===== src/rtl/modulation_pkg.sv =====
// Shared types for the modulation sample BRAM write path.
// One FIFO entry is a CPU word plus the page/offset it was written to.
package modulation_pkg;

  localparam int ADDR_W     = 16;
  localparam int WIN_W      = 13;
  localparam int PAGE_W     = ADDR_W - WIN_W - 1;
  localparam int FIFO_DEPTH = 4;

  typedef struct packed {
    logic [PAGE_W-1:0] page;
    logic [WIN_W-1:0]  waddr;
    logic [15:0]       wdata;
  } mod_wr_entry_t;

  typedef enum logic [1:0] {
    IDLE = 2'd0,
    LO   = 2'd1,
    HI   = 2'd2
  } mod_wr_state_t;

  // Byte address is a plain concatenation; no carry ever crosses a field.
  function automatic logic [ADDR_W-1:0] byte_addr(input mod_wr_entry_t e, input logic odd);
    return {e.page, e.waddr, odd};
  endfunction

endpackage


===== src/rtl/modulation_write_fifo.sv =====
// Small show-ahead synchronous FIFO of CPU write entries.
// Push is ignored when full and pop when empty; the head is visible on dout_o.
module modulation_write_fifo
  import modulation_pkg::*;
#(
  parameter int DEPTH = 4
) (
  input  logic          CLK,
  input  logic          RST,
  input  logic          push_i,
  input  mod_wr_entry_t din_i,
  input  logic          pop_i,
  output mod_wr_entry_t dout_o,
  output logic          full_o,
  output logic          empty_o
);

  localparam int PTR_W = (DEPTH > 1) ? $clog2(DEPTH) : 1;
  localparam int CNT_W = PTR_W + 1;

  mod_wr_entry_t    mem_q [DEPTH];
  logic [PTR_W-1:0] wr_ptr_q, rd_ptr_q;
  logic [CNT_W-1:0] cnt_q;
  logic             do_push, do_pop;

  assign full_o  = (cnt_q == CNT_W'(DEPTH));
  assign empty_o = (cnt_q == '0);
  assign do_push = push_i & ~full_o;
  assign do_pop  = pop_i & ~empty_o;
  assign dout_o  = mem_q[rd_ptr_q];

  always_ff @(posedge CLK or posedge RST) begin
    if (RST) begin
      wr_ptr_q <= '0;
      rd_ptr_q <= '0;
      cnt_q    <= '0;
    end else begin
      if (do_push) wr_ptr_q <= wr_ptr_q + PTR_W'(1);
      if (do_pop)  rd_ptr_q <= rd_ptr_q + PTR_W'(1);
      case ({do_push, do_pop})
        2'b10:   cnt_q <= cnt_q + CNT_W'(1);
        2'b01:   cnt_q <= cnt_q - CNT_W'(1);
        default: cnt_q <= cnt_q;
      endcase
    end
  end

  // Storage carries data only, so it is left out of reset.
  always_ff @(posedge CLK) begin
    if (do_push) mem_q[wr_ptr_q] <= din_i;
  end

endmodule


===== src/rtl/modulation_writer.sv =====
// Write-side front end of the modulation sample BRAM: buffers CPU words,
// splits them into byte writes and publishes CYCLE once all prior writes land.
module modulation_writer #(
  parameter  int ADDR_W     = 16,
  parameter  int WIN_W      = 13,
  parameter  int FIFO_DEPTH = 4,
  localparam int PAGE_W     = ADDR_W - WIN_W - 1
) (
  input  logic              CLK,
  input  logic              RST,
  input  logic              WE,
  input  logic [WIN_W-1:0]  WADDR,
  input  logic [15:0]       WDATA,
  input  logic [PAGE_W-1:0] PAGE,
  input  logic              CYCLE_WE,
  input  logic [15:0]       CYCLE_IN,
  output logic              READY,
  output logic              OVF,
  output logic              BRAM_WE,
  output logic [ADDR_W-1:0] BRAM_ADDR,
  output logic [7:0]        BRAM_DIN,
  output logic [15:0]       CYCLE,
  output logic              UPDATE
);

  import modulation_pkg::*;

  mod_wr_state_t     state_q, state_d;
  mod_wr_entry_t     hold_q, hold_d;
  mod_wr_entry_t     push_entry, fifo_head;
  logic              fifo_full, fifo_empty, push, pop;
  logic              bram_we_q, bram_we_d;
  logic [ADDR_W-1:0] addr_q, addr_d;
  logic [7:0]        din_q, din_d;
  logic              ovf_q, ovf_d;
  logic              pend_q, pend_d;
  logic [15:0]       pend_cycle_q, pend_cycle_d;
  logic [15:0]       cycle_q, cycle_d;
  logic              update_q, update_d;
  logic              pend_eff, commit;

  assign push_entry = '{page: PAGE, waddr: WADDR, wdata: WDATA};
  assign READY      = ~fifo_full;
  assign push       = WE & READY;

  modulation_write_fifo #(
    .DEPTH (FIFO_DEPTH)
  ) u_fifo (
    .CLK     (CLK),
    .RST     (RST),
    .push_i  (push),
    .din_i   (push_entry),
    .pop_i   (pop),
    .dout_o  (fifo_head),
    .full_o  (fifo_full),
    .empty_o (fifo_empty)
  );

  // state_q names the byte currently on the BRAM port; outputs for the next one are prepared here.
  always_comb begin
    state_d   = state_q;
    hold_d    = hold_q;
    bram_we_d = 1'b0;
    addr_d    = addr_q;
    din_d     = din_q;
    pop       = 1'b0;
    case (state_q)
      IDLE, HI: begin
        if (!fifo_empty) begin
          pop       = 1'b1;
          hold_d    = fifo_head;
          bram_we_d = 1'b1;
          addr_d    = byte_addr(fifo_head, 1'b0);
          din_d     = fifo_head.wdata[7:0];
          state_d   = LO;
        end else begin
          state_d   = IDLE;
        end
      end
      LO: begin
        bram_we_d = 1'b1;
        addr_d    = byte_addr(hold_q, 1'b1);
        din_d     = hold_q.wdata[15:8];
        state_d   = HI;
      end
      default: state_d = IDLE;
    endcase
  end

  // A commit may publish in the same edge as the final HI byte, since both land together.
  always_comb begin
    pend_eff     = pend_q | CYCLE_WE;
    pend_cycle_d = CYCLE_WE ? CYCLE_IN : pend_cycle_q;
    commit       = pend_eff & fifo_empty & ~push & (state_d == IDLE);
    pend_d       = pend_eff & ~commit;
    cycle_d      = commit ? pend_cycle_d : cycle_q;
    update_d     = commit;
    ovf_d        = ovf_q | (WE & ~READY);
  end

  always_ff @(posedge CLK or posedge RST) begin
    if (RST) begin
      state_q      <= IDLE;
      bram_we_q    <= 1'b0;
      addr_q       <= '0;
      din_q        <= '0;
      ovf_q        <= 1'b0;
      pend_q       <= 1'b0;
      pend_cycle_q <= '0;
      cycle_q      <= '0;
      update_q     <= 1'b0;
    end else begin
      state_q      <= state_d;
      bram_we_q    <= bram_we_d;
      addr_q       <= addr_d;
      din_q        <= din_d;
      ovf_q        <= ovf_d;
      pend_q       <= pend_d;
      pend_cycle_q <= pend_cycle_d;
      cycle_q      <= cycle_d;
      update_q     <= update_d;
    end
  end

  always_ff @(posedge CLK) begin
    hold_q <= hold_d;
  end

  assign OVF       = ovf_q;
  assign BRAM_WE   = bram_we_q;
  assign BRAM_ADDR = addr_q;
  assign BRAM_DIN  = din_q;
  assign CYCLE     = cycle_q;
  assign UPDATE    = update_q;

endmodule

===== config.mk =====
export PLATFORM = ihp-sg13g2
export DESIGN_NAME = modulation_writer
export DESIGN_NICKNAME = d
export VERILOG_FILES = /design/src/rtl/modulation_pkg.sv /design/src/rtl/modulation_write_fifo.sv /design/src/rtl/modulation_writer.sv
export SDC_FILE = /design/constraint.sdc
export NUM_CORES = 1
export LEC_CHECK = 0
export ABC_CLOCK_PERIOD_IN_PS = 2190
export BUFFER_PORTS_ARGS = -buffer_cell sg13g2_buf_4
export CAP_MARGIN = 20
export CORE_MARGIN = 25
export CORE_UTILIZATION = 45
export DETAILED_ROUTE_END_ITERATION = 10
export HOLD_SLACK_MARGIN = 0.12
export PLACE_DENSITY = 0.73
export SLEW_MARGIN = 0
export SYNTH_ARGS = -nofsm -noshare
export SYNTH_HDL_FRONTEND = slang
export SYNTH_SLANG_ARGS = --single-unit

===== constraint.sdc =====
create_clock -name CLK -period 2.19 [get_ports CLK]
set_input_delay 0.219 -clock CLK [delete_from_list [all_inputs] [get_ports CLK]]
set_output_delay 0.219 -clock CLK [all_outputs]
set_load 0.005 [all_outputs]

===== ihp-sg13g2_excerpts/config.mk =====
# Some lines of ihp-sg13g2/config.mk
# The design's config.mk overrides what is set with ?=.
export DONT_USE_CELLS += \
sg13g2_lgcp_1 \
sg13g2_sighold \
sg13g2_slgcp_1 \
sg13g2_dfrbp_2
export CORE_MARGIN ?= 17.5
export PLACE_DENSITY ?= 0.65
export MIN_ROUTING_LAYER    ?= Metal2
export MAX_ROUTING_LAYER    ?= Metal5

===== ihp-sg13g2_excerpts/tech.lef =====
# Some lines of ihp-sg13g2/lef/sg13g2_tech.lef
LAYER Metal2
  TYPE ROUTING ;
  DIRECTION VERTICAL ;
  PITCH 0.48 ;
  WIDTH 0.20 ;
END Metal2
LAYER Metal3
  TYPE ROUTING ;
  DIRECTION HORIZONTAL ;
  PITCH 0.42 ;
  WIDTH 0.20 ;
END Metal3
LAYER Metal4
  TYPE ROUTING ;
  DIRECTION VERTICAL ;
  PITCH 0.48 ;
  WIDTH 0.20 ;
END Metal4
LAYER Metal5
  TYPE ROUTING ;
  DIRECTION HORIZONTAL ;
  PITCH 0.42 ;
  WIDTH 0.20 ;
END Metal5
# Some lines of ihp-sg13g2/lef/sg13g2_stdcell.lef
SITE CoreSite
  CLASS CORE ;
  SIZE 0.48 BY 3.78 ;
END CoreSite

===== ihp-sg13g2_excerpts/setRC.tcl =====
# Some lines of ihp-sg13g2/setRC.tcl
# Resistance in kohm and capacitance in pF, per um of wire. Final timing uses extracted values instead.
set_layer_rc -layer Metal2 -resistance 2.53519E-03 -capacitance 1.69121E-04
set_layer_rc -layer Metal3 -resistance 1.54329E-03 -capacitance 1.82832E-04
set_layer_rc -layer Metal4 -resistance 6.31424E-04 -capacitance 1.66454E-04
set_layer_rc -layer Metal5 -resistance 6.84051E-04 -capacitance 8.57431E-05
set_wire_rc -signal -resistance 2.07259E-03 -capacitance 1.73072E-04
set_wire_rc -clock -resistance 2.48603E-03 -capacitance 1.44812E-04

===== ihp-sg13g2_excerpts/cells.lib =====
/* Parts of the Liberty data used for synthesis and timing (excerpt, values as in the source).
   Cells: for some kinds of gate, the type with the most instances after synthesis (run 1). It also
   covers part of the worst setup path after layout (run 1). Delay tables are given for some arcs of
   that path, cut to the rows and columns near its slews and loads. Where several tables fit an
   arc's edges, the slowest sets its delay; tables that set no delay on this path are left out.
   Everything else is left out. */
/* ihp-sg13g2/lib/sg13g2_stdcell_typ_1p20V_25C.lib */
library (sg13g2_stdcell_typ_1p20V_25C) {
  delay_model : table_lookup;
  capacitive_load_unit (1,pf);
  leakage_power_unit : "1pW";
  time_unit : "1ns";
  voltage_unit : "1V";
  input_threshold_pct_fall : 50;
  input_threshold_pct_rise : 50;
  nom_temperature : 25;
  nom_voltage : 1.2;
  output_threshold_pct_fall : 50;
  output_threshold_pct_rise : 50;
  slew_lower_threshold_pct_fall : 20;
  slew_lower_threshold_pct_rise : 20;
  slew_upper_threshold_pct_fall : 80;
  slew_upper_threshold_pct_rise : 80;
  operating_conditions (sg13g2_stdcell_typ_1p20V_25C) {
    process : 1;
    temperature : 25;
    voltage : 1.2;
  }
  lu_table_template (TIMING_DELAY_7x7ds1) {
    variable_1 : input_net_transition;
    variable_2 : total_output_net_capacitance;
  }
  cell (sg13g2_and2_1) {
    area : 9.072;
    pin (X) {
      direction : "output";
      function : "(A*B)";
      timing () {
        related_pin : "B";
        timing_sense : positive_unate;
        timing_type : combinational;
        cell_fall (TIMING_DELAY_7x7ds1) {
          index_1 ("0.0186, 0.0966, 0.174");
          index_2 ("0.001, 0.0234, 0.039");
          values ( \
            "0.0614448, 0.117965, 0.153018", \
            "0.0973659, 0.155017, 0.190214", \
            "0.120862, 0.179861, 0.215178" \
          );
        }
      }
    }
    pin (A) {
      direction : "input";
      capacitance : 0.00254256;
    }
    pin (B) {
      direction : "input";
      capacitance : 0.00253612;
    }
  }
  cell (sg13g2_buf_2) {
    area : 9.072;
    pin (X) {
      direction : "output";
      function : "A";
      timing () {
        related_pin : "A";
        timing_sense : positive_unate;
        timing_type : combinational;
        cell_fall (TIMING_DELAY_7x7ds1) {
          index_1 ("0.3294, 0.6408");
          index_2 ("0.0468, 0.078");
          values ( \
            "0.224317, 0.259635", \
            "0.278554, 0.314848" \
          );
        }
      }
    }
    pin (A) {
      direction : "input";
      capacitance : 0.00261926;
    }
  }
  cell (sg13g2_dfrbpq_1) {
    area : 48.9888;
    cell_leakage_power : 510.516;
    pin (Q) {
      direction : "output";
      function : "IQ";
      timing () {
        related_pin : "CLK";
        timing_sense : non_unate;
        timing_type : rising_edge;
        cell_rise (TIMING_DELAY_7x7ds1) {
          index_1 ("0.0186, 0.0966");
          index_2 ("0.001, 0.0234");
          values ( \
            "0.156312, 0.221556", \
            "0.193883, 0.259702" \
          );
        }
      }
    }
    pin (CLK) {
      direction : "input";
      capacitance : 0.00276968;
    }
    pin (D) {
      direction : "input";
      capacitance : 0.00141962;
    }
    pin (RESET_B) {
      direction : "input";
      capacitance : 0.00508666;
    }
    ff (IQ,IQN) {
      clear : "RESET_B'";
      clocked_on : "CLK";
      next_state : "D";
    }
  }
  cell (sg13g2_inv_4) {
    area : 10.8864;
    pin (Y) {
      direction : "output";
      function : "!(A)";
      timing () {
        related_pin : "A";
        timing_sense : negative_unate;
        timing_type : combinational;
        cell_rise (TIMING_DELAY_7x7ds1) {
          index_1 ("0.0966, 0.174");
          index_2 ("0.001, 0.0936");
          values ( \
            "0.031066, 0.126824", \
            "0.0379709, 0.16034" \
          );
        }
      }
    }
    pin (A) {
      direction : "input";
      capacitance : 0.0112211;
    }
  }
  cell (sg13g2_mux2_1) {
    area : 18.144;
    cell_leakage_power : 246.339;
    pin (X) {
      direction : "output";
      function : "(!S*A0)+(S*A1)";
      timing () {
        related_pin : "S";
        timing_sense : negative_unate;
        timing_type : combinational;
        when : "(A0 * !A1)";
        cell_rise (TIMING_DELAY_7x7ds1) {
          index_1 ("0.0186, 0.0966, 0.174");
          index_2 ("0.001, 0.0234");
          values ( \
            "0.115562, 0.184804", \
            "0.148863, 0.218209", \
            "0.169573, 0.238893" \
          );
        }
      }
    }
    pin (A0) {
      direction : "input";
      capacitance : 0.00278055;
    }
    pin (A1) {
      direction : "input";
      capacitance : 0.00288461;
    }
    pin (S) {
      direction : "input";
      capacitance : 0.00505031;
    }
  }
  cell (sg13g2_nand2_1) {
    area : 7.2576;
    cell_leakage_power : 81.2456;
    pin (Y) {
      direction : "output";
      function : "!(A*B)";
    }
    pin (A) {
      direction : "input";
      capacitance : 0.00288593;
    }
    pin (B) {
      direction : "input";
      capacitance : 0.00297812;
    }
  }
  cell (sg13g2_nand3_1) {
    area : 9.072;
    pin (Y) {
      direction : "output";
      function : "!(A*B*C)";
      timing () {
        related_pin : "B";
        timing_sense : negative_unate;
        timing_type : combinational;
        cell_fall (TIMING_DELAY_7x7ds1) {
          index_1 ("0.0186, 0.0966");
          index_2 ("0.0648, 0.108, 0.18");
          values ( \
            "0.435409, 0.692412, 1.12095", \
            "0.470481, 0.727995, 1.15692" \
          );
        }
      }
    }
    pin (A) {
      direction : "input";
      capacitance : 0.00287977;
    }
    pin (B) {
      direction : "input";
      capacitance : 0.00300949;
    }
    pin (C) {
      direction : "input";
      capacitance : 0.00297917;
    }
  }
  cell (sg13g2_nor2_2) {
    area : 10.8864;
    pin (Y) {
      direction : "output";
      function : "!(A+B)";
      timing () {
        related_pin : "A";
        timing_sense : negative_unate;
        timing_type : combinational;
        cell_fall (TIMING_DELAY_7x7ds1) {
          index_1 ("0.0966, 0.174");
          index_2 ("0.001, 0.0234, 0.039");
          values ( \
            "0.0488899, 0.091966, 0.11369", \
            "0.0630889, 0.119788, 0.147083" \
          );
        }
      }
    }
    pin (A) {
      direction : "input";
      capacitance : 0.00580332;
    }
    pin (B) {
      direction : "input";
      capacitance : 0.00560432;
    }
  }
}

---- The excerpt's cells in the synthesized netlist (run 1) ----
cells by type
  cell type         count  area of all instances (um^2)
  dfrbpq_1          216    10581.6
  mux2_1            156    2830.5
  nand2_1           51     370.1
  buf_2             12     108.9
  inv_4             2      21.8
  and2_1            2      18.1
  nand3_1           2      18.1
  nor2_2            1      10.9
  other types (21)  175    2807.7
  total             617    16767.7

---- Slew, load and delay along the final worst setup path (run 1) ----
Extracted parasitics: loads include the wires, and delays are computed at the effective capacitance, not at the whole load.
launch
  path kind ............................... register to register
  clock arrival at the launching flip-flop .. 0.2960 ns
arcs
  cell type  timing arc  edge in and out  wire delay to the input (ns)  slew at the input (ns)  output load (pF)  arc delay (ns)
  dfrbpq_1   CLK to Q    rise to rise     0.0000                        0.0254                  0.0148            0.1998
  buf_1      A to X      rise to rise     0.0001                        0.0686                  0.0255            0.1426
  nor2_2     A to Y      rise to fall     0.0003                        0.1100                  0.0076            0.0647
  and2_1     B to X      fall to fall     0.0001                        0.0394                  0.0308            0.1442
  inv_4      A to Y      fall to rise     0.0005                        0.1016                  0.0238            0.0555
  nand3_1    B to Y      rise to fall     0.0002                        0.0440                  0.0650            0.4463
  buf_2      A to X      fall to fall     0.0031                        0.5420                  0.0529            0.2679
  mux2_1     S to X      fall to rise     0.0010                        0.0991                  0.0032            0.1565
at the end point
  arrival ................................. 1.7788 ns
  required time ........................... 2.3707 ns
  path slack .............................. 0.5919 ns

==> results.py, run 1 <==
metrics = {
    "status": {
        "outcome": "complete, no violations",
    },
    "floorplan": {
        "core_sq_um": 36400,
        "design.die.area_sq_um": 59100,
        "tap-cell-count": 0,
        "floorplan.io_pins": 95,
        "fp.dieH_um": 243,
        "die_w_um": 243,
        "core.rowCount": 50,
        "initial_utilization_pct": 46.1,
    },
    "sta": {
        "worst_slew_pin_slew_ps": 542,
        "post-route-min-period_ps": 1600,
        "fin_worst_skew_ps": 7.14,
        "hold_slack_ps": 134,
        "final-hold-violation-count": 0,
        "setup_total_negative_slack_ps": 0,
        "report.final.setup_viol": 0,
        "fanout_violations": 0,
        "max_clock_freq_ghz": 0.626,
        "post-route-worst-setup-slack_ps": 592,
        "grt_setup_unrepaired": "false",
        "slew_headroom_pct": 78.4,
        "post-route-period-util_pct": 73.0,
        "report.final.slew_viol_count": 0,
    },
    "yosys": {
        "syn_area_per_cell_sq_um": 27.2,
        "yosys_warnings": 1,
        "synth.lib_cells_used.distinct": 29,
        "muxShareOfSynthArea_pct": 23.9,
        "synth.cells.most_frequent": "dfrbpq_1 (216), mux2_1 (156), nand2_1 (51)",
        "synthSimpleGateAreaFrac_pct": 3.51,
        "synth_area_leaders": "dfrbpq_1 (63%), mux2_1 (17%), mux4_1 (7.0%)",
        "yosys_register_bits": 216,
        "yosysSeqAreaShare_pct": 63.1,
        "gate_count_post_synth": 617,
        "synth_ff_type": "dfrbpq_1",
        "synth_compound_gate_area_share_pct": 3.73,
        "post-synth-top-count-cell": "dfrbpq_1",
        "netlist_area_sq_um": 16800,
        "yosys.area.top_type": "dfrbpq_1",
        "post-synth-top-area-fraction_pct": 63.1,
        "post_synth_xor_area_fraction_pct": 0.433,
        "combinational_family_with_the_most_area_after_synthesis": "multiplexers",
    },
    "final_layout": {
        "antenna_cells": 0,
        "multiInputGateArea_sq_um": 5300,
        "seqCellArea_sq_um": 10600,
        "layout-drive-gt1-share_pct": 14.5,
        "syn_to_final_growth_pct": 25.2,
        "fillerInstances": 1726,
        "final_util_pct": 57.7,
        "num-nets-final": 1002,
    },
    "routing": {
        "drt_drc_violations_left": 0,
        "via_cell_ratio": 5.66,
        "detail_route.iter0.violations": 214,
        "routed-wl-metal4_um": 327,
        "wl_metal2_um": 14400,
        "route.vias.total": 5375,
        "ant_nets": 0,
        "router_iterations_before_antenna_repair": 4,
        "totalWireLength_um": 27300,
        "total_metal3_wirelength_after_detailed_routing_um": 12600,
        "routedWlPerCell_um": 28.7,
    },
    "setup_path": {
        "worst-r2r-cell-count": 7,
        "r2r_slack_ps": 590,
        "timing.rr.start": "u_fifo.cnt_q[0]$_DFFE_PP0P_",
        "crit_fanout": 8,
        "critical_path.reg2reg.endpoint": "u_fifo.mem_q[0][24]$_DFFE_PP_",
        "critical_path_required_ps": 2370,
        "critical_path.startpoint_type": "flop",
        "worstPathArrival_ps": 1780,
        "crit_path_end_kind": "flop",
        "timing_worst_setup_path_type": "reg2reg",
    },
    "flow_run": {
        "cap_violations": 0,
    },
    "worst_hold_path": {
        "worst_hold_startpoint": "WE",
        "min_path_type": "in2reg",
        "whs_endpoint": "u_fifo.wr_ptr_q[0]$_DFFE_PP0P_",
        "hold_depth": 3,
    },
    "cts": {
        "cts_tree": "built",
        "cts-htree-levels": 2,
        "cts_setup_buffers": 0,
        "cts.sinks": 216,
        "clkTransAtPathRegs_ps": 30,
        "ctsResizeCount": 0,
        "insertion_delay_ps": 300,
        "cts-buffers-inserted": 32,
        "root_buf_cell": "buf_8",
        "cts_buffer_depth": 3,
        "post_cts_hold_buffer_count": 37,
    },
    "global_route": {
        "grt_antenna_before_repair": 0,
        "grt_remaining_overflow": 0,
        "groute.usage.overall_pct": 6.16,
        "grt_pass1_wl_um": 42400,
        "first_global_vias": 6080,
        "grt_start_max_net_pins": 9,
    },
    "placed_design": {
        "routabilityCongestion": 0.535,
        "dp_worst_setup_slack_ps": 578,
        "io_buffer_count": 94,
        "dpl.hpwl_um": 20500,
    },
    "power_and_ir_drop": {
        "power-per-cell-area_nw_per_um2": 748,
        "vdd_ir_drop_max_v": 0.00563,
        "power.total_mw": 15.7,
        "cellLeakagePower_nw": 1140,
    },
}
worst max path at each step:
stage                                           start                             to  depth (start not counted)
after floorplan                                   RST       BRAM_ADDR[0]$_DFFE_PP0P_                          1
after global placement    u_fifo.cnt_q[0]$_DFFE_PP0P_  u_fifo.mem_q[0][28]$_DFFE_PP_                          7
after detailed placement  u_fifo.cnt_q[0]$_DFFE_PP0P_  u_fifo.mem_q[0][24]$_DFFE_PP_                          7
after CTS                 u_fifo.cnt_q[0]$_DFFE_PP0P_  u_fifo.mem_q[0][24]$_DFFE_PP_                          7
after global routing      u_fifo.cnt_q[0]$_DFFE_PP0P_  u_fifo.mem_q[0][24]$_DFFE_PP_                          7
final                     u_fifo.cnt_q[0]$_DFFE_PP0P_  u_fifo.mem_q[0][24]$_DFFE_PP_                          7
logic make-up (layout without fill, tap and decap cells):
group | count (synthesis) | count (layout)
flip-flops | 216 | 216
multiplexers | 187 | 187
buffers and inverters | 73 | 260
AND/OR/NAND/NOR | 72 | 72
AO/OA/AOI/OAI | 63 | 63
XOR/XNOR | 5 | 5
other | 1 | 147
layout make-up:
| type | instances | area share (%) |
|---|---|---|
| flip-flops and latches | 216 | 50.4 |
| multi-input cells | 327 | 25.2 |
| repair buffers | 197 | 11.9 |
| clock buffers | 33 | 6.61 |
| tie cells | 147 | 5.08 |
| inverters | 30 | 0.829 |
layout by cell type, fill, tap and decap left out:
cell,count
nor2_2,1
mux4_1,31
buf_1,58
inv_1,28
xnor2_1,5
nand2_1,51
mux2_1,156
nand2b_1,2
or3_1,1
nor3_2,2
o21ai_1,25
a22oi_1,25
and4_1,1
tiehi,147
nor4_2,1
nor2_1,6
buf_2,4
inv_4,2
nor3_1,1
a21oi_2,1
a21oi_1,11
nand3_1,2
nor2b_1,2
and2_1,2
a21o_1,1
buf_8,5
dfrbpq_1,216
dlygate4sd3_1,41
buf_4,94
buf_16,28
state kept, by name, summed over array words and instances (netlist names), 3 cells and up:
name,flops
u_fifo.mem_q,124
hold_q,23
BRAM_ADDR,16
CYCLE,16
pend_cycle_q,16
BRAM_DIN,8
u_fifo.cnt_q,3
critical path, stage by stage, from the launching register on:
cell and delay, ps:
dfrbpq_1 200, buf_1 140, nor2_2 60, and2_1 140, inv_4 60, nand3_1 450, buf_2 270, mux2_1 160
metal layers:
layer   up-vias  part of all wire, %  GRT usage (%)
Metal1     2923                    -              -
Metal2     2422                   53           14.9
Metal3       30                   46           10.2
Metal4        0                  1.2              0
Metal5        -                    0              0
power breakdown:
part / internal [mW] / switching (mW)
logic: 2.41 / 1.60
registers: 7.96 / 0.642
clock network: 2.01 / 1.08
metrics by stage:
step           area [sq um]  cells
3_5_place_dp          18900    876
5_1_grt               21000    950
4_1_cts               20900    946
6_report              21000    950
3_3_place_gp          18900    876
2_1_floorplan         17800    763
No activity file was read; power rests on OpenSTA's default activity.
==> run 2, diff against run 1 <==
- ABC_CLOCK_PERIOD_IN_PS: 2190 -> 1650
- clock period: 2.19 -> 1.65 ns (I/O delays scaled with it)
==> results.py, run 2 (synthesis results as in run 1) <==
metrics = {
    "setup_path": {
        "crit_fanout": 8,
        "crit_path_end_kind": "flop",
        "worstPathArrival_ps": 1520,
        "critical_path.startpoint_type": "flop",
        "crit_path_max_incr_delay_ps": 420,
        "critical_path_required_ps": 1820,
        "critPathSlowestCell": "nor4_2",
        "critical_path.cell_chain": "or3_1 > nor4_2 > buf_8 > mux2_1",
        "critical-path-top-delay-family": "simple AND/OR/NAND/NOR gates",
        "timing.critical_path.buf_inv": 1,
        "timing_worst_setup_path_type": "reg2reg",
    },
    "floorplan": {
        "tap-cell-count": 0,
        "core.rowCount": 50,
        "core_sq_um": 36400,
        "die_w_um": 243,
        "fp.dieH_um": 243,
        "initial_utilization_pct": 46.1,
        "floorplan.io_pins": 95,
        "design.die.area_sq_um": 59100,
    },
    "cts": {
        "clkTransAtPathRegs_ps": 30,
        "cts_buffer_depth": 3,
        "post_cts_hold_buffer_count": 49,
        "cts-htree-levels": 2,
        "cts_setup_buffers": 0,
        "cts_tree": "built",
        "cts-buffers-inserted": 32,
        "cts.sinks": 216,
        "ctsResizeCount": 0,
        "insertion_delay_ps": 300,
        "root_buf_cell": "buf_8",
    },
    "routing": {
        "wl_metal2_um": 15000,
        "router_iterations_before_antenna_repair": 4,
        "totalWireLength_um": 27600,
        "detail_route.iter0.violations": 238,
        "via_cell_ratio": 5.59,
        "ant_nets": 0,
        "total_metal3_wirelength_after_detailed_routing_um": 12300,
        "route.vias.total": 5392,
        "top_signal_layer_used": "Metal4",
        "routed-wl-metal4_um": 271,
        "drt_drc_violations_left": 0,
        "routedWlPerCell_um": 28.6,
    },
    "sta": {
        "setup_total_negative_slack_ps": 0,
        "report.final.setup_viol": 0,
        "grt_setup_unrepaired": "false",
        "worst_slew_pin_slew_ps": 462,
        "report.final.slew_viol_count": 0,
        "max_clock_freq_ghz": 0.746,
        "fin_worst_skew_ps": 6.97,
        "final-hold-violation-count": 0,
        "post-route-period-util_pct": 81.3,
        "fanout_violations": 0,
        "post-route-min-period_ps": 1340,
        "slew_headroom_pct": 81.6,
    },
    "global_route": {
        "first_global_vias": 6085,
        "grt_antenna_before_repair": 0,
        "groute.usage.overall_pct": 6.31,
        "grt_remaining_overflow": 0,
        "grt_pass1_wl_um": 43300,
        "grt_start_max_net_pins": 9,
    },
    "final_layout": {
        "largest-register": "u_fifo.mem_q",
        "antenna_cells": 0,
        "num-nets-final": 1017,
        "finalInstanceArea_sq_um": 21300,
        "layout.cells.most_common_list": "dfrbpq_1 (216), mux2_1 (156), tiehi (147), buf_4 (94), nand2_1 (51)",
        "layout.cells.most_common": "dfrbpq_1",
        "syn_to_final_growth_pct": 27.0,
        "largest_reg_flops": 124,
        "layout-drive-gt1-share_pct": 16.5,
        "biggestRegsByFlops": "u_fifo.mem_q: 124 flops, hold_q: 23 flops",
        "final_util_pct": 58.6,
    },
    "placed_design": {
        "placement.cell_area_sq_um": 19100,
        "routabilityCongestion": 0.538,
        "io_buffer_count": 94,
        "dpl.hpwl_um": 20500,
    },
    "power_and_ir_drop": {
        "cellLeakagePower_nw": 1130,
        "vdd_ir_drop_max_v": 0.0154,
        "power-per-cell-area_nw_per_um2": 983,
    },
    "status": {
        "outcome": "complete, no violations",
    },
    "flow_run": {
        "cap_violations": 0,
    },
    "worst_hold_path": {
        "min_path_type": "in2async",
    },
}
## run 2: cell types whose count changed in the layout (fill, tap and decap cells not counted), sizes merged
cell and delta:
dlygate4sd3 +9, buf +6
## run 2: final timing paths
| path | start | endpoint | slack [ps] | cells past startpoint |
|---|---|---|---|---|
| max reg2reg | u_fifo.cnt_q[1]$_DFFE_PP0P_ | CYCLE[2]$_DFFE_PP0P_ | 310 | 4 |
| max in group asynchronous | RST | BRAM_ADDR[11]$_DFFE_PP0P_ | 920 | 4 |
| max | u_fifo.cnt_q[1]$_DFFE_PP0P_ | CYCLE[2]$_DFFE_PP0P_ | 310 | 4 |
| min in group CLK | hold_q[18]$_DFFE_PP_ | hold_q[18]$_DFFE_PP_ | 300 | 2 |
| min reg2reg | hold_q[18]$_DFFE_PP_ | hold_q[18]$_DFFE_PP_ | 300 | 2 |
| min | RST | CYCLE[10]$_DFFE_PP0P_ | 200 | 2 |
## run 2: final cells by class
class / instances / area, sq um
clock buffer: 33 / 1390
tie: 147 / 1070
fill: 1733 / 15100
timing repair buffer: 212 / 2790
sequential: 216 / 10600
inverter: 30 / 174
multi-input combinational: 327 / 5300
## run 2: where the power goes
part	internal [mW]	total [mW]	switching [mW]
combinational	3.29	5.42	2.12
clock	2.67	4.09	1.42
sequential	10.6	11.4	0.864
total	16.5	20.9	4.41
## run 2: per-layer routing
layer   global-route usage (%)  vias up
Metal1                       -     2957
Metal2                    15.7     2397
Metal3                    10.1       38
Metal4                       0        0
Metal5                       0        -
## run 2: stage by stage
stage          power (mW)  worst slack [ps]  hold slack (ps)  cells
2_1_floorplan        15.3              72.8              271    763
3_3_place_gp         16.7               349              289    882
3_5_place_dp         16.9               334              292    882
4_1_cts              21.1               320              121    964
5_1_grt              21.9               224              202    965
6_report             20.9               309              205    965
